## src/rtl/parity_pkg.sv

```systemverilog
// Shared types and helpers for the parity arbiter: FSM encoding, word width,
// ID width derivation and the round-robin pick.
package parity_pkg;

  typedef enum logic [1:0] {
    IDLE  = 2'd0,
    BURST = 2'd1,
    RESP  = 2'd2
  } state_e;

  localparam int DATA_W  = 32;
  localparam int MAX_REQ = 16;

  function automatic int id_width(input int num_req);
    return (num_req > 1) ? $clog2(num_req) : 1;
  endfunction

  // Rotate so ptr sits at bit 0, take the lowest set bit, then rotate the index back.
  function automatic logic [3:0] rr_pick(input logic [MAX_REQ-1:0] valid,
                                         input logic [3:0]         ptr,
                                         input int                 num_req);
    logic [MAX_REQ-1:0] rot;
    logic [4:0]         idx;
    logic [3:0]         pick_rot;
    logic [4:0]         sum;
    rot      = '0;
    pick_rot = '0;
    for (int i = 0; i < MAX_REQ; i++) begin
      idx = 5'(ptr) + 5'(i);
      if (idx >= 5'(num_req)) idx = idx - 5'(num_req);
      if (i < num_req) rot[i] = valid[idx[3:0]];
    end
    for (int i = MAX_REQ - 1; i >= 0; i--) begin
      if (rot[i]) pick_rot = 4'(i);
    end
    sum = 5'(pick_rot) + 5'(ptr);
    if (sum >= 5'(num_req)) sum = sum - 5'(num_req);
    return sum[3:0];
  endfunction

endpackage

```

## src/rtl/parity_32.sv

```systemverilog
// Single shared 32-bit XOR-reduction parity unit.
module parity_32 import parity_pkg::*; (
  input  logic [DATA_W-1:0] i_data,
  output logic              o_parity
);

  assign o_parity = ^i_data;

endmodule

```

## src/rtl/parity_arbiter.sv

```systemverilog
// Round-robin arbiter sharing one parity_32 unit among NUM_REQ packet streams;
// one registered response per packet carrying parity, requester ID and word count.
module parity_arbiter import parity_pkg::*; #(
  parameter  int NUM_REQ = 4,
  parameter  int ODD     = 0,
  parameter  int CNT_W   = 8,
  localparam int ID_W    = id_width(NUM_REQ)
) (
  input  logic                      clk,
  input  logic                      rst_n,
  input  logic [NUM_REQ-1:0]        req_valid,
  input  logic [DATA_W*NUM_REQ-1:0] req_data,
  input  logic [NUM_REQ-1:0]        req_last,
  output logic [NUM_REQ-1:0]        req_ready,
  output logic                      rsp_valid,
  input  logic                      rsp_ready,
  output logic                      rsp_parity,
  output logic [ID_W-1:0]           rsp_id,
  output logic [CNT_W-1:0]          rsp_count
);

  state_e            r_state;
  state_e            w_state_next;
  logic [ID_W-1:0]   r_ptr;
  logic [ID_W-1:0]   r_grant;
  logic [ID_W-1:0]   w_pick;
  logic [ID_W-1:0]   w_grant_inc;
  logic              r_acc;
  logic              w_acc_next;
  logic [CNT_W-1:0]  r_cnt;
  logic [CNT_W-1:0]  w_cnt_next;
  logic              r_rsp_parity;
  logic [ID_W-1:0]   r_rsp_id;
  logic [CNT_W-1:0]  r_rsp_count;
  logic [DATA_W-1:0] w_word;
  logic              w_word_par;
  logic              w_fire;
  logic              w_last;

  assign w_word = req_data[DATA_W*r_grant +: DATA_W];

  parity_32 u_parity (
    .i_data   (w_word),
    .o_parity (w_word_par)
  );

  assign w_fire      = (r_state == BURST) && req_valid[r_grant];
  assign w_last      = req_last[r_grant];
  assign w_acc_next  = r_acc ^ w_word_par;
  assign w_cnt_next  = (&r_cnt) ? r_cnt : r_cnt + 1'b1;
  assign w_grant_inc = (r_grant == ID_W'(NUM_REQ - 1)) ? '0 : r_grant + 1'b1;
  assign w_pick      = ID_W'(rr_pick(MAX_REQ'(req_valid), 4'(r_ptr), NUM_REQ));

  // Outputs decode registered state only, so rsp_ready never reaches req_ready.
  assign req_ready  = (r_state == BURST) ? (NUM_REQ'(1) << r_grant) : '0;
  assign rsp_valid  = (r_state == RESP);
  assign rsp_parity = r_rsp_parity;
  assign rsp_id     = r_rsp_id;
  assign rsp_count  = r_rsp_count;

  // NOTE: next state gets its default before the case so no path leaves it unassigned (no latch).
  always_comb begin
    w_state_next = r_state;
    unique case (r_state)
      IDLE:    if (|req_valid)        w_state_next = BURST;
      BURST:   if (w_fire && w_last)  w_state_next = RESP;
      RESP:    if (rsp_ready)         w_state_next = IDLE;
      default:                        w_state_next = IDLE;
    endcase
  end

  // NOTE: registers use non-blocking assignments so every flop samples pre-edge values.
  always_ff @(posedge clk or negedge rst_n) begin
    if (!rst_n) r_state <= IDLE;
    else        r_state <= w_state_next;
  end

  always_ff @(posedge clk or negedge rst_n) begin
    if (!rst_n) begin
      r_ptr        <= '0;
      r_grant      <= '0;
      r_acc        <= 1'b0;
      r_cnt        <= '0;
      r_rsp_parity <= 1'b0;
      r_rsp_id     <= '0;
      r_rsp_count  <= '0;
    end else begin
      unique case (r_state)
        IDLE: begin
          if (|req_valid) begin
            r_grant <= w_pick;
            r_acc   <= 1'b0;
            r_cnt   <= '0;
          end
        end
        BURST: begin
          if (w_fire) begin
            r_acc <= w_acc_next;
            r_cnt <= w_cnt_next;
            if (w_last) begin
              r_rsp_parity <= w_acc_next ^ 1'(ODD);
              r_rsp_id     <= r_grant;
              r_rsp_count  <= w_cnt_next;
            end
          end
        end
        RESP: begin
          if (rsp_ready) r_ptr <= w_grant_inc;
        end
        default: ;
      endcase
    end
  end

endmodule

```

## config.mk

```make
export PLATFORM = ihp-sg13g2
export DESIGN_NAME = parity_arbiter
export DESIGN_NICKNAME = d
export VERILOG_FILES = /design/src/rtl/parity_pkg.sv /design/src/rtl/parity_32.sv /design/src/rtl/parity_arbiter.sv
export SDC_FILE = /design/constraint.sdc
export NUM_CORES = 1
export LEC_CHECK = 0
export BUFFER_PORTS_ARGS = -buffer_cell sg13g2_buf_2
export CELL_PAD_IN_SITES_DETAIL_PLACEMENT = 0
export CELL_PAD_IN_SITES_GLOBAL_PLACEMENT = 1
export CORE_ASPECT_RATIO = 0.8
export CORE_MARGIN = 20
export CORE_UTILIZATION = 36
export DETAILED_ROUTE_END_ITERATION = 8
export GPL_ROUTABILITY_DRIVEN = 1
export PLACE_DENSITY_LB_ADDON = 0.1
export SETUP_SLACK_MARGIN = 0.4
export SYNTH_ARGS = -nofsm -noshare
export SYNTH_HDL_FRONTEND = slang
export SYNTH_SLANG_ARGS = --single-unit
```

## constraint.sdc

```tcl
create_clock -name clk -period 1.8 [get_ports clk]
set_input_delay 0.09 -clock clk [delete_from_list [all_inputs] [get_ports clk]]
set_output_delay 0.09 -clock clk [all_outputs]
set_load 0.01 [all_outputs]
```

==> results of run 1 <==
-- path summary, 6_finish.rpt --
kind | start | endpoint | slack [ps] | depth (start not counted)
setup reg to reg | r_grant[0] | r_acc | 210 | 10
min in group clk | rsp_ready | r_state[1] | 90 | 3
setup / recovery | r_grant[0] | r_acc | 210 | 10
hold reg to reg | rsp_count[6] | rsp_count[6] | 290 | 2
max in group asynchronous | rst_n | rsp_count[4] | 1240 | 3
hold / removal | rst_n | r_state[1] | 90 | 1
-- worst reg2reg max path, delay by kind of cell, from the launching register on --
family,cells,stage delay (ps)
XOR/XNOR,6,670
multiplexers,2,350
flip-flops,1,240
buffers and inverters,2,210
-- sequential cells by signal, summed over array words and instances (netlist names) --
signal      count
rsp_parity      1
r_acc           1
r_grant         2
rsp_count       8
r_ptr           2
r_cnt           8
rsp_id          2
r_state         2
-- cell families after synthesis --
logic type,share of synthesized area (%)
buf+inv,8.93
xor+xnor,10.9
mux,32.8
flops,29.0
compound gates,8.10
simple gates,10.2
-- power breakdown --
part	internal, mW	switching [mW]
clock network	0.106	0.125
registers	1.05	0.0920
logic	1.82	1.20
-- through the flow --
step           hold WS (ps)  std cells  util [%]  setup WS, ps
2_1_floorplan           187        213         -           358
3_3_place_gp            272        378      49.2           147
3_5_place_dp            278        378      49.2           120
4_1_cts                94.6        392      50.9           193
5_1_grt                87.6        410      52.4           115
6_report               93.7        410      52.4           206
-- layout make-up --
| class | instances | area, sq um | share of cell area, % |
|---|---|---|---|
| clock inverters | 2 | 10.9 | 0.179 |
| inverters | 8 | 43.5 | 0.716 |
| clock buffers | 5 | 72.6 | 1.19 |
| multi-input cells | 165 | 2730 | 44.9 |
| flip-flops and latches | 26 | 1280 | 21.1 |
| repair buffers | 204 | 1940 | 32.0 |
-- repair_timing --
action / CTS / global route
setup buffers: 7 / 18
cloned: 0 / 0
gates resized for setup: 13 / 9
setup endpoints to repair: 21 / 18
pin swaps: 4 / 7
-- layer usage --
layer / wire length [um] / GRT usage (%) / part of all wire, % / vias up
Metal1: - / - / - / 1240
Metal3: 5120 / 11.4 / 43 / 21
Metal4: 74 / 0 / 0.61 / 0
Metal5: 0 / 0 / 0 / -
Metal2: 6840 / 16.7 / 57 / 995
-- cell usage in the layout, fill, tap and decap left out, types with 3 or more instances in the layout --
cell,netlist,layout
sg13g2_buf_2,5,163
sg13g2_mux4_1,34,34
sg13g2_buf_1,0,28
sg13g2_dfrbpq_1,26,22
sg13g2_o21ai_1,18,18
sg13g2_xnor2_1,18,18
sg13g2_a21oi_1,16,16
sg13g2_xor2_1,15,15
sg13g2_nor2_1,12,12
sg13g2_inv_1,8,10
sg13g2_nand2_1,10,10
sg13g2_buf_4,2,10
sg13g2_mux2_1,8,8
sg13g2_buf_8,2,8
sg13g2_and2_1,9,7
sg13g2_nor3_1,6,6
sg13g2_nand3_1,4,4
sg13g2_dfrbpq_2,0,4
sg13g2_nor2b_1,3,3
==> impl_metrics.env, run 1 <==
export IMPL_route_detailed_wl_per_inst_um=29.4
export IMPL_ratio_of_cells_with_drive_above_1_in_the_final_layout_pct=46.1
export IMPL_postSynth_topFlopCell="sg13g2_dfrbpq_1"
export IMPL_grt_total_usage_pct=6.90
export IMPL_cp_slowest_stage_delay_ps=240
export IMPL_gate_count_of_the_mapped_netlist=213
export IMPL_global_route_wire_length_before_repair_um=17400
export IMPL_h_tree_depth=2
export IMPL_num_rows=25
export IMPL_vdd_ir_drop_max_mv=9.64
export IMPL_clock_path_buffers=2
export IMPL_worst_path_required_ps=1870
export IMPL_maxCapViolCount=0
export IMPL_cts_tree="built"
export IMPL_nFillCells=675
export IMPL_gp_routability_congestion=0.597
export IMPL_drv_fanout=0
export IMPL_slew_limit_headroom_pct=91.2
export IMPL_setup_violations=0
export IMPL_die_area_sq_um=22700
export IMPL_finalWirelength_um=12000
export IMPL_antenna_found_initial=0
export IMPL_die_width_um=163
export IMPL_holdCritPathClass="in -> async"
export IMPL_port_buffer_count=154
export IMPL_finalSetupTns_ps=0
export IMPL_core_area_sq_um=11600
export IMPL_power_leakage_nw=386
export IMPL_clk_pin_slew_worst_paths_ps=50
export IMPL_mappedNetlistArea_sq_um=4390
export IMPL_hold_viol=0
export IMPL_worst_setup_path_end_kind="flip-flop"
export IMPL_placedInstanceArea_sq_um=5710
export IMPL_finish_net_count=549
export IMPL_outcome="completed"
export IMPL_antenna_diode_count=0
export IMPL_path_delay_family="XOR/XNOR gates"
export IMPL_crit_path_slowest_cell="sg13g2_dfrbpq_2"
export IMPL_path_cells="buf_8, buf_1, mux4_1, xor2_1, xnor2_1, xnor2_1, xnor2_1, xnor2_1, xnor2_1, mux2_1"
export IMPL_p_total_mw=4.40
export IMPL_initialDrtViolationCount=87
export IMPL_timing_fmax_mhz=627
export IMPL_clkLatencyLatePin_ps=190
export IMPL_synth_sequential_area_ratio_pct=29.0
export IMPL_period_share_pct=88.6
export IMPL_boundaryPins=155
export IMPL_total_number_of_tap_cells=0
export IMPL_min_period_ps=1590
export IMPL_library_cell_occupying_the_most_area_in_the_post_synthesis_netlist="sg13g2_mux4_1"
export IMPL_finalClockSkew_ps=8.23
export IMPL_post_route_drc_count=0
export IMPL_synth_cells_most_frequent="34 x sg13g2_mux4_1, 26 x sg13g2_dfrbpq_1, 18 x sg13g2_o21ai_1, 18 x sg13g2_xnor2_1, 16 x sg13g2_a21oi_1"
export IMPL_finalMaxSlewViolations=0
export IMPL_clockRootBuffer="sg13g2_buf_4"
export IMPL_yosys_warnings=1
export IMPL_synthDistinctLibCells=26
export IMPL_actual_transition_at_the_worst_max_transition_pin_ps=220
export IMPL_critPathMostFrequentCell="sg13g2_xnor2_1"
export IMPL_rsz0062_at_grt="yes"
export IMPL_post_synth_top_count_cell="sg13g2_mux4_1"
export IMPL_timing_critical_path_arrival_ps=1670
export IMPL_post_synth_main_area_contributors="sg13g2_mux4_1 30%, sg13g2_dfrbpq_1 29%, sg13g2_xnor2_1 6.0%"
export IMPL_detailed_place_hpwl_um=10300
export IMPL_grt_max_degree=9
export IMPL_areaGrowthSynthToFinish_pct=38.5
export IMPL_final_design_area_no_fill_sq_um=6080
export IMPL_viasPerCell=5.50
export IMPL_pwrdens_nw_per_um2=723
export IMPL_dieHeight_um=139
export IMPL_clock_sink_count=26
export IMPL_cts_made_buffers=5
export IMPL_worstSetupStartpointType="flip-flop"
export IMPL_post_synth_cell_area_avg_sq_um=20.6
export IMPL_grt_overflow_total=0
export IMPL_number_of_hold_buffers_added_after_cts=0
export IMPL_worst_setup_path_type="reg -> reg"
export IMPL_grt_pass1_vias=2504
export IMPL_crit_buf_inv=2
export IMPL_timing_critical_path_fanout_max=8
export IMPL_synth_largest_type_area_fraction_pct=29.5
export IMPL_synth_seq_cells=26
export IMPL_syn_num_nets=352
export IMPL_initial_utilization_pct=37.8
export IMPL_detail_route_first_pass_iterations=4
export IMPL_routed_via_count=2256
export IMPL_final_antenna_net_count=0
(Power assumes the default switching activity.)
==> inputs of run 2 (changes only) <==
Settings changed: ABC_AREA set to 1.
==> impl_metrics.env, run 2 <==
export IMPL_outcome="completed"
export IMPL_ratio_of_cells_with_drive_above_1_in_the_final_layout_pct=33.0
export IMPL_post_route_drc_count=0
export IMPL_synth_largest_type_area_fraction_pct=21.9
export IMPL_num_rows=29
export IMPL_end_of_the_worst_register_to_register_path="rsp_parity"
export IMPL_dieHeight_um=154
export IMPL_port_buffer_count=154
export IMPL_boundaryPins=155
export IMPL_vdd_ir_drop_max_mv=37.8
export IMPL_synth_seq_cells=26
export IMPL_routed_via_count=3608
export IMPL_syn_num_nets=663
export IMPL_post_synth_cell_area_avg_sq_um=11.1
export IMPL_gate_count_of_the_mapped_netlist=524
export IMPL_detailroute_wirelength_metal4_um=106
export IMPL_maxCapViolCount=0
export IMPL_clock_sink_count=26
export IMPL_library_cell_occupying_the_most_area_in_the_post_synthesis_netlist="sg13g2_dfrbpq_1"
export IMPL_rr_worst_depth=15
export IMPL_clockRootBuffer="sg13g2_buf_8"
export IMPL_drv_fanout=0
export IMPL_slew_limit_headroom_pct=88.5
export IMPL_clock_path_buffers=2
export IMPL_areaGrowthSynthToFinish_pct=30.3
export IMPL_holdCritPathClass="in -> async"
export IMPL_worst_path_required_ps=1830
export IMPL_min_period_ps=1660
export IMPL_total_number_of_tap_cells=0
export IMPL_detail_route_first_pass_iterations=4
export IMPL_gp_routability_congestion=0.592
export IMPL_timing_critical_path_arrival_ps=1680
export IMPL_period_share_pct=92.1
export IMPL_route_detailed_wl_per_inst_um=23.0
export IMPL_grt_max_degree=9
export IMPL_viasPerCell=5.04
export IMPL_setup_violations=0
export IMPL_r2r_slack_ps=140
export IMPL_timing_critical_path_fanout_max=8
export IMPL_die_area_sq_um=28000
export IMPL_final_antenna_net_count=0
export IMPL_worstSetupStartpointType="flip-flop"
export IMPL_initialDrtViolationCount=111
export IMPL_cts_made_buffers=5
export IMPL_clkLatencyLatePin_ps=140
export IMPL_worst_setup_path_type="reg -> reg"
export IMPL_final_common_cell="sg13g2_buf_2"
export IMPL_synth_sequential_area_ratio_pct=21.9
export IMPL_dpl_worst_slack_ps=17.8
export IMPL_power_leakage_nw=527
export IMPL_hold_viol=0
export IMPL_postSynth_topFlopCell="sg13g2_dfrbpq_1"
export IMPL_finalMaxSlewViolations=0
export IMPL_detailed_place_hpwl_um=14000
export IMPL_wirelength_metal2_um=8190
export IMPL_most_frequent_cells_in_the_layout="166 x sg13g2_buf_2, 158 x sg13g2_nand2_1, 67 x sg13g2_inv_1"
export IMPL_yosys_warnings=1
export IMPL_synthDistinctLibCells=29
export IMPL_synth_cells_most_frequent="162 x sg13g2_nand2_1, 66 x sg13g2_inv_1, 56 x sg13g2_o21ai_1, 46 x sg13g2_nor2_1, 28 x sg13g2_xnor2_1"
export IMPL_actual_transition_at_the_worst_max_transition_pin_ps=289
export IMPL_mappedNetlistArea_sq_um=5820
export IMPL_global_route_wire_length_before_repair_um=25500
export IMPL_detailroute_wirelength_metal3_um=8200
export IMPL_timing_fmax_mhz=603
export IMPL_cts_tree="built"
export IMPL_rsz0062_at_grt="yes"
export IMPL_antenna_diode_count=0
export IMPL_post_synth_top_count_cell="sg13g2_nand2_1"
export IMPL_clk_pin_slew_worst_paths_ps=30
export IMPL_critical_path_reg2reg_startpoint="r_grant[1]"
export IMPL_final_core_utilization_pct=48.9
export IMPL_grt_total_usage_pct=7.91
export IMPL_die_width_um=182
export IMPL_initial_utilization_pct=37.5
export IMPL_antenna_found_initial=0
export IMPL_nFillCells=1036
export IMPL_grt_overflow_total=0
export IMPL_worst_setup_path_end_kind="flip-flop"
export IMPL_core_area_sq_um=15500
export IMPL_worst_setup_slack_after_layout_ps=142
export IMPL_critPathLaunch="r_grant[1]"
export IMPL_cp_endpoint="rsp_parity"
export IMPL_h_tree_depth=2
export IMPL_grt_pass1_vias=3977
export IMPL_post_synth_main_area_contributors="sg13g2_dfrbpq_1 22%, sg13g2_nand2_1 20%, sg13g2_o21ai_1 8.7%"
export IMPL_finalWirelength_um=16500
export IMPL_finish_net_count=854
export IMPL_finalClockSkew_ps=1.91
export IMPL_pwrdens_nw_per_um2=690
==> run 2: per-stage QoR <==
stage	setup TNS (ps)	instance area, sq um	cells	hold slack [ps]	power (mW)
2_1_floorplan	0	5830	524	187	3.95
4_1_cts	0	7400	712	145	5.10
6_report	0	7580	716	151	5.23
3_5_place_dp	0	7060	692	289	4.54
3_3_place_gp	0	7060	692	283	4.51
5_1_grt	-27.3	7580	716	149	5.75
==> run 2: critical path, stage by stage, from the launching register on <==
cell             delay, ps
sg13g2_dfrbpq_2        280
sg13g2_nor2_2           60
sg13g2_buf_2            90
sg13g2_buf_8            80
sg13g2_buf_8            80
sg13g2_nand2_1          30
sg13g2_o21ai_1          60
sg13g2_nor2_1          140
sg13g2_xor2_1          160
sg13g2_xnor2_1         120
sg13g2_nand2_1          70
sg13g2_nand2_1          50
sg13g2_nand2b_1         80
sg13g2_nand3_1         120
sg13g2_nand3_1          60
sg13g2_nand2_1          50
==> run 2: how the worst min path moves through the flow <==
| stage | cells past startpoint | startpoint | endpoint |
|---|---|---|---|
| 2_1_floorplan | 0 | rst_n | r_acc |
| 3_3_place_gp | 2 | rsp_id[1] | rsp_id[1] |
| 3_5_place_dp | 2 | rsp_count[7] | rsp_count[7] |
| 4_1_cts | 1 | rst_n | rsp_count[2] |
| 5_1_grt | 1 | rst_n | rsp_count[2] |
| 6_report | 1 | rst_n | rsp_count[2] |
==> run 2: cell type report <==
class	instances	area [sq um]	area share, %
inverter	69	428	5.65
multi-input combinational	410	3760	49.6
timing repair buffer	203	1980	26.1
clock buffer	6	125	1.65
sequential	26	1280	16.8
clock inverter	2	10.9	0.144
==> run 2: logic make-up after synthesis <==
kind of cell / synth area share (%)
flops: 21.9
compound gates: 11.7
mux: 2.18
buf+inv: 14.5
simple gates: 40.0
xor+xnor: 9.72
==> run 2: per-layer routing <==
metal / vias to the layer above / share of wire [%] / track usage [%]
Metal2: 1564 / 50 / 17.3
Metal1: 2018 / - / -
Metal3: 26 / 50 / 14.6
Metal5: - / 0 / 0
Metal4: 0 / 0.64 / 0
==> run 2: what timing repair did <==
action,4_1_cts,5_1_grt
setup buffers,12,4
endpoints found under the setup margin,21,22
pin swaps,17,17
hold buffers,0,0
gates resized for setup,25,23
==> run 2: power breakdown <==
| part | internal (mW) | switching [mW] |
|---|---|---|
| logic | 1.71 | 2.02 |
| registers | 1.04 | 0.107 |
| clock network | 0.215 | 0.142 |
| total | 2.96 | 2.27 |
==> inputs of run 3 (changes only) <==
Clock period 1.8 ns to 1.79 ns, I/O delays scaled along.
==> impl_metrics.env, run 3 (synthesis gave the netlist of run 2 again) <==
export IMPL_rsz0062_at_grt="yes"
export IMPL_worst_setup_path_type="reg -> reg"
export IMPL_vdd_ir_drop_max_mv=17.9
export IMPL_clk_pin_slew_worst_paths_ps=30
export IMPL_outcome="completed"
export IMPL_maxCapViolCount=0
export IMPL_dpl_worst_slack_ps=59.9
export IMPL_min_period_ps=1640
export IMPL_slew_limit_headroom_pct=89.3
export IMPL_cts_made_buffers=5
export IMPL_finalMaxSlewViolations=0
export IMPL_p_sw_mw=2.37
export IMPL_power_leakage_nw=515
export IMPL_total_number_of_tap_cells=0
export IMPL_boundaryPins=155
export IMPL_detail_route_first_pass_iterations=4
export IMPL_ratio_of_cells_with_drive_above_1_in_the_final_layout_pct=36.3
export IMPL_h_tree_depth=2
export IMPL_port_buffer_count=154
export IMPL_clock_sink_count=26
export IMPL_setup_violations=0
export IMPL_post_route_drc_count=0
export IMPL_detailroute_wirelength_metal4_um=139
export IMPL_period_share_pct=91.7
export IMPL_internal_power_mw=3.21
export IMPL_num_rows=29
export IMPL_timing_critical_path_fanout_max=8
export IMPL_final_common_cell="sg13g2_buf_2"
export IMPL_drv_fanout=0
export IMPL_crit_buf_inv=3
export IMPL_die_width_um=182
export IMPL_pwrdens_nw_per_um2=706
export IMPL_finalSetupTns_ps=0
export IMPL_initial_utilization_pct=37.5
export IMPL_worst_setup_path_end_kind="flip-flop"
export IMPL_global_route_wire_length_before_repair_um=25500
export IMPL_detailed_place_hpwl_um=14100
export IMPL_clkPwrFrac_pct=6.5
export IMPL_finalClockSkew_ps=3.34
export IMPL_dieHeight_um=154
export IMPL_power_share_switching_pct=42.5
export IMPL_timing_critical_path_arrival_ps=1670
export IMPL_worst_path_required_ps=1820
export IMPL_route_detailed_wl_per_inst_um=23.2
export IMPL_crit_path_slowest_cell="sg13g2_dfrbpq_2"
export IMPL_nFillCells=1003
export IMPL_path_cells="nand2_2, buf_8, buf_16, o21ai_1, nor2_2, buf_1, xnor2_1, nand2_1, nand2_2, nand2_2, nand2_2, xnor2_1, nand3_1, nand3_1, nand2_1"
export IMPL_finish_net_count=868
export IMPL_final_antenna_net_count=0
export IMPL_clock_path_buffers=2
export IMPL_wirelength_metal2_um=8380
export IMPL_path_delay_family="simple AND/OR/NAND/NOR gates"
export IMPL_finalWirelength_um=16900
export IMPL_cp_slowest_stage_delay_ps=270
export IMPL_worst_setup_slack_after_layout_ps=149
export IMPL_most_frequent_cells_in_the_layout="172 x sg13g2_buf_2, 147 x sg13g2_nand2_1, 67 x sg13g2_inv_1"
export IMPL_fin_cells=730
export IMPL_grt_total_usage_pct=7.95
export IMPL_cts_tree="built"
export IMPL_timing_fmax_mhz=609
export IMPL_power_sequential_fraction_pct=20.3
export IMPL_dpl_cell_count=694
export IMPL_detailroute_wirelength_metal3_um=8400
export IMPL_core_area_sq_um=15500
export IMPL_holdCritPathClass="in -> reg"
export IMPL_clkLatencyLatePin_ps=140
export IMPL_worstSetupStartpointType="flip-flop"
export IMPL_viasPerCell=5.08
export IMPL_hold_viol=0
export IMPL_power_combinational_fraction_pct=73.2
export IMPL_top_signal_layer_used="Metal4"
export IMPL_gp_routability_congestion=0.586
export IMPL_routed_via_count=3708
export IMPL_clockRootBuffer="sg13g2_buf_8"
export IMPL_initialDrtViolationCount=130
export IMPL_antenna_diode_count=0
export IMPL_grt_pass1_vias=4000
export IMPL_final_core_utilization_pct=51.0
export IMPL_actual_transition_at_the_worst_max_transition_pin_ps=269
export IMPL_grt_overflow_total=0
export IMPL_grt_max_degree=9
export IMPL_antenna_found_initial=0
export IMPL_critPathMostFrequentCell="sg13g2_nand2_2"
export IMPL_die_area_sq_um=28000
export IMPL_areaGrowthSynthToFinish_pct=35.8
## run 3: worst paths after layout
kind	depth (start not counted)	slack, ps	to	startpoint
min in group asynchronous	1	150	rsp_count[2]	rst_n
hold reg to reg	2	290	rsp_id[0]	rsp_id[0]
setup / recovery	15	150	r_acc	r_grant[0]
setup reg to reg	15	150	r_acc	r_grant[0]
hold / removal	3	140	r_state[1]	rsp_ready
max in group asynchronous	3	1080	r_cnt[5]	rst_n
## run 3: layout make-up
| class | instances | area (sq um) | share of cell area (%) |
|---|---|---|---|
| clock inverters | 2 | 10.9 | 0.138 |
| clock buffers | 6 | 125 | 1.58 |
| flip-flops and latches | 26 | 1280 | 16.2 |
| multi-input cells | 410 | 3810 | 48.1 |
| inverters | 69 | 425 | 5.37 |
| repair buffers | 217 | 2260 | 28.6 |
## run 3: worst register-to-register path, stage delays in order (launching register included)
cell	delay [ps]
sg13g2_dfrbpq_2	270
sg13g2_nand2_2	160
sg13g2_buf_8	120
sg13g2_buf_16	80
sg13g2_o21ai_1	110
sg13g2_nor2_2	80
sg13g2_buf_1	80
sg13g2_xnor2_1	90
sg13g2_nand2_1	90
sg13g2_nand2_2	40
sg13g2_nand2_2	40
sg13g2_nand2_2	40
sg13g2_xnor2_1	100
sg13g2_nand3_1	120
sg13g2_nand3_1	60
sg13g2_nand2_1	50
## run 3: timing repair
item / 4_1_cts / 5_1_grt
pin swaps: 24 / 23
hold buffers: 0 / 0
setup buffers: 16 / 12
endpoints found under the setup margin: 21 / 23
resized for setup: 39 / 28
## run 3: layer usage
| metal | track usage [%] | vias up |
|---|---|---|
| Metal5 | 0 | - |
| Metal4 | 0 | 0 |
| Metal3 | 14.4 | 24 |
| Metal2 | 17.7 | 1641 |
| Metal1 | - | 2043 |
## run 3: power groups by stage
stage	Clock, mW	Combinational (mW)	Sequential, mW
floorplan	0	2.85	1.12
global placement	0	3.43	1.15
detailed placement	0	3.48	1.15
CTS	0.371	3.91	1.13
global route	0.393	4.55	1.14
finish	0.362	4.09	1.13
## run 3: stage by stage
step                      total power [mW]  area [sq um]  hold slack [ps]
after CTS                             5.41          7670              133
after detailed placement              4.63          7130              280
after global placement                4.58          7130              278
after floorplan                       3.97          5830              187
after global routing                  6.08          7910              145
final                                 5.59          7910              143
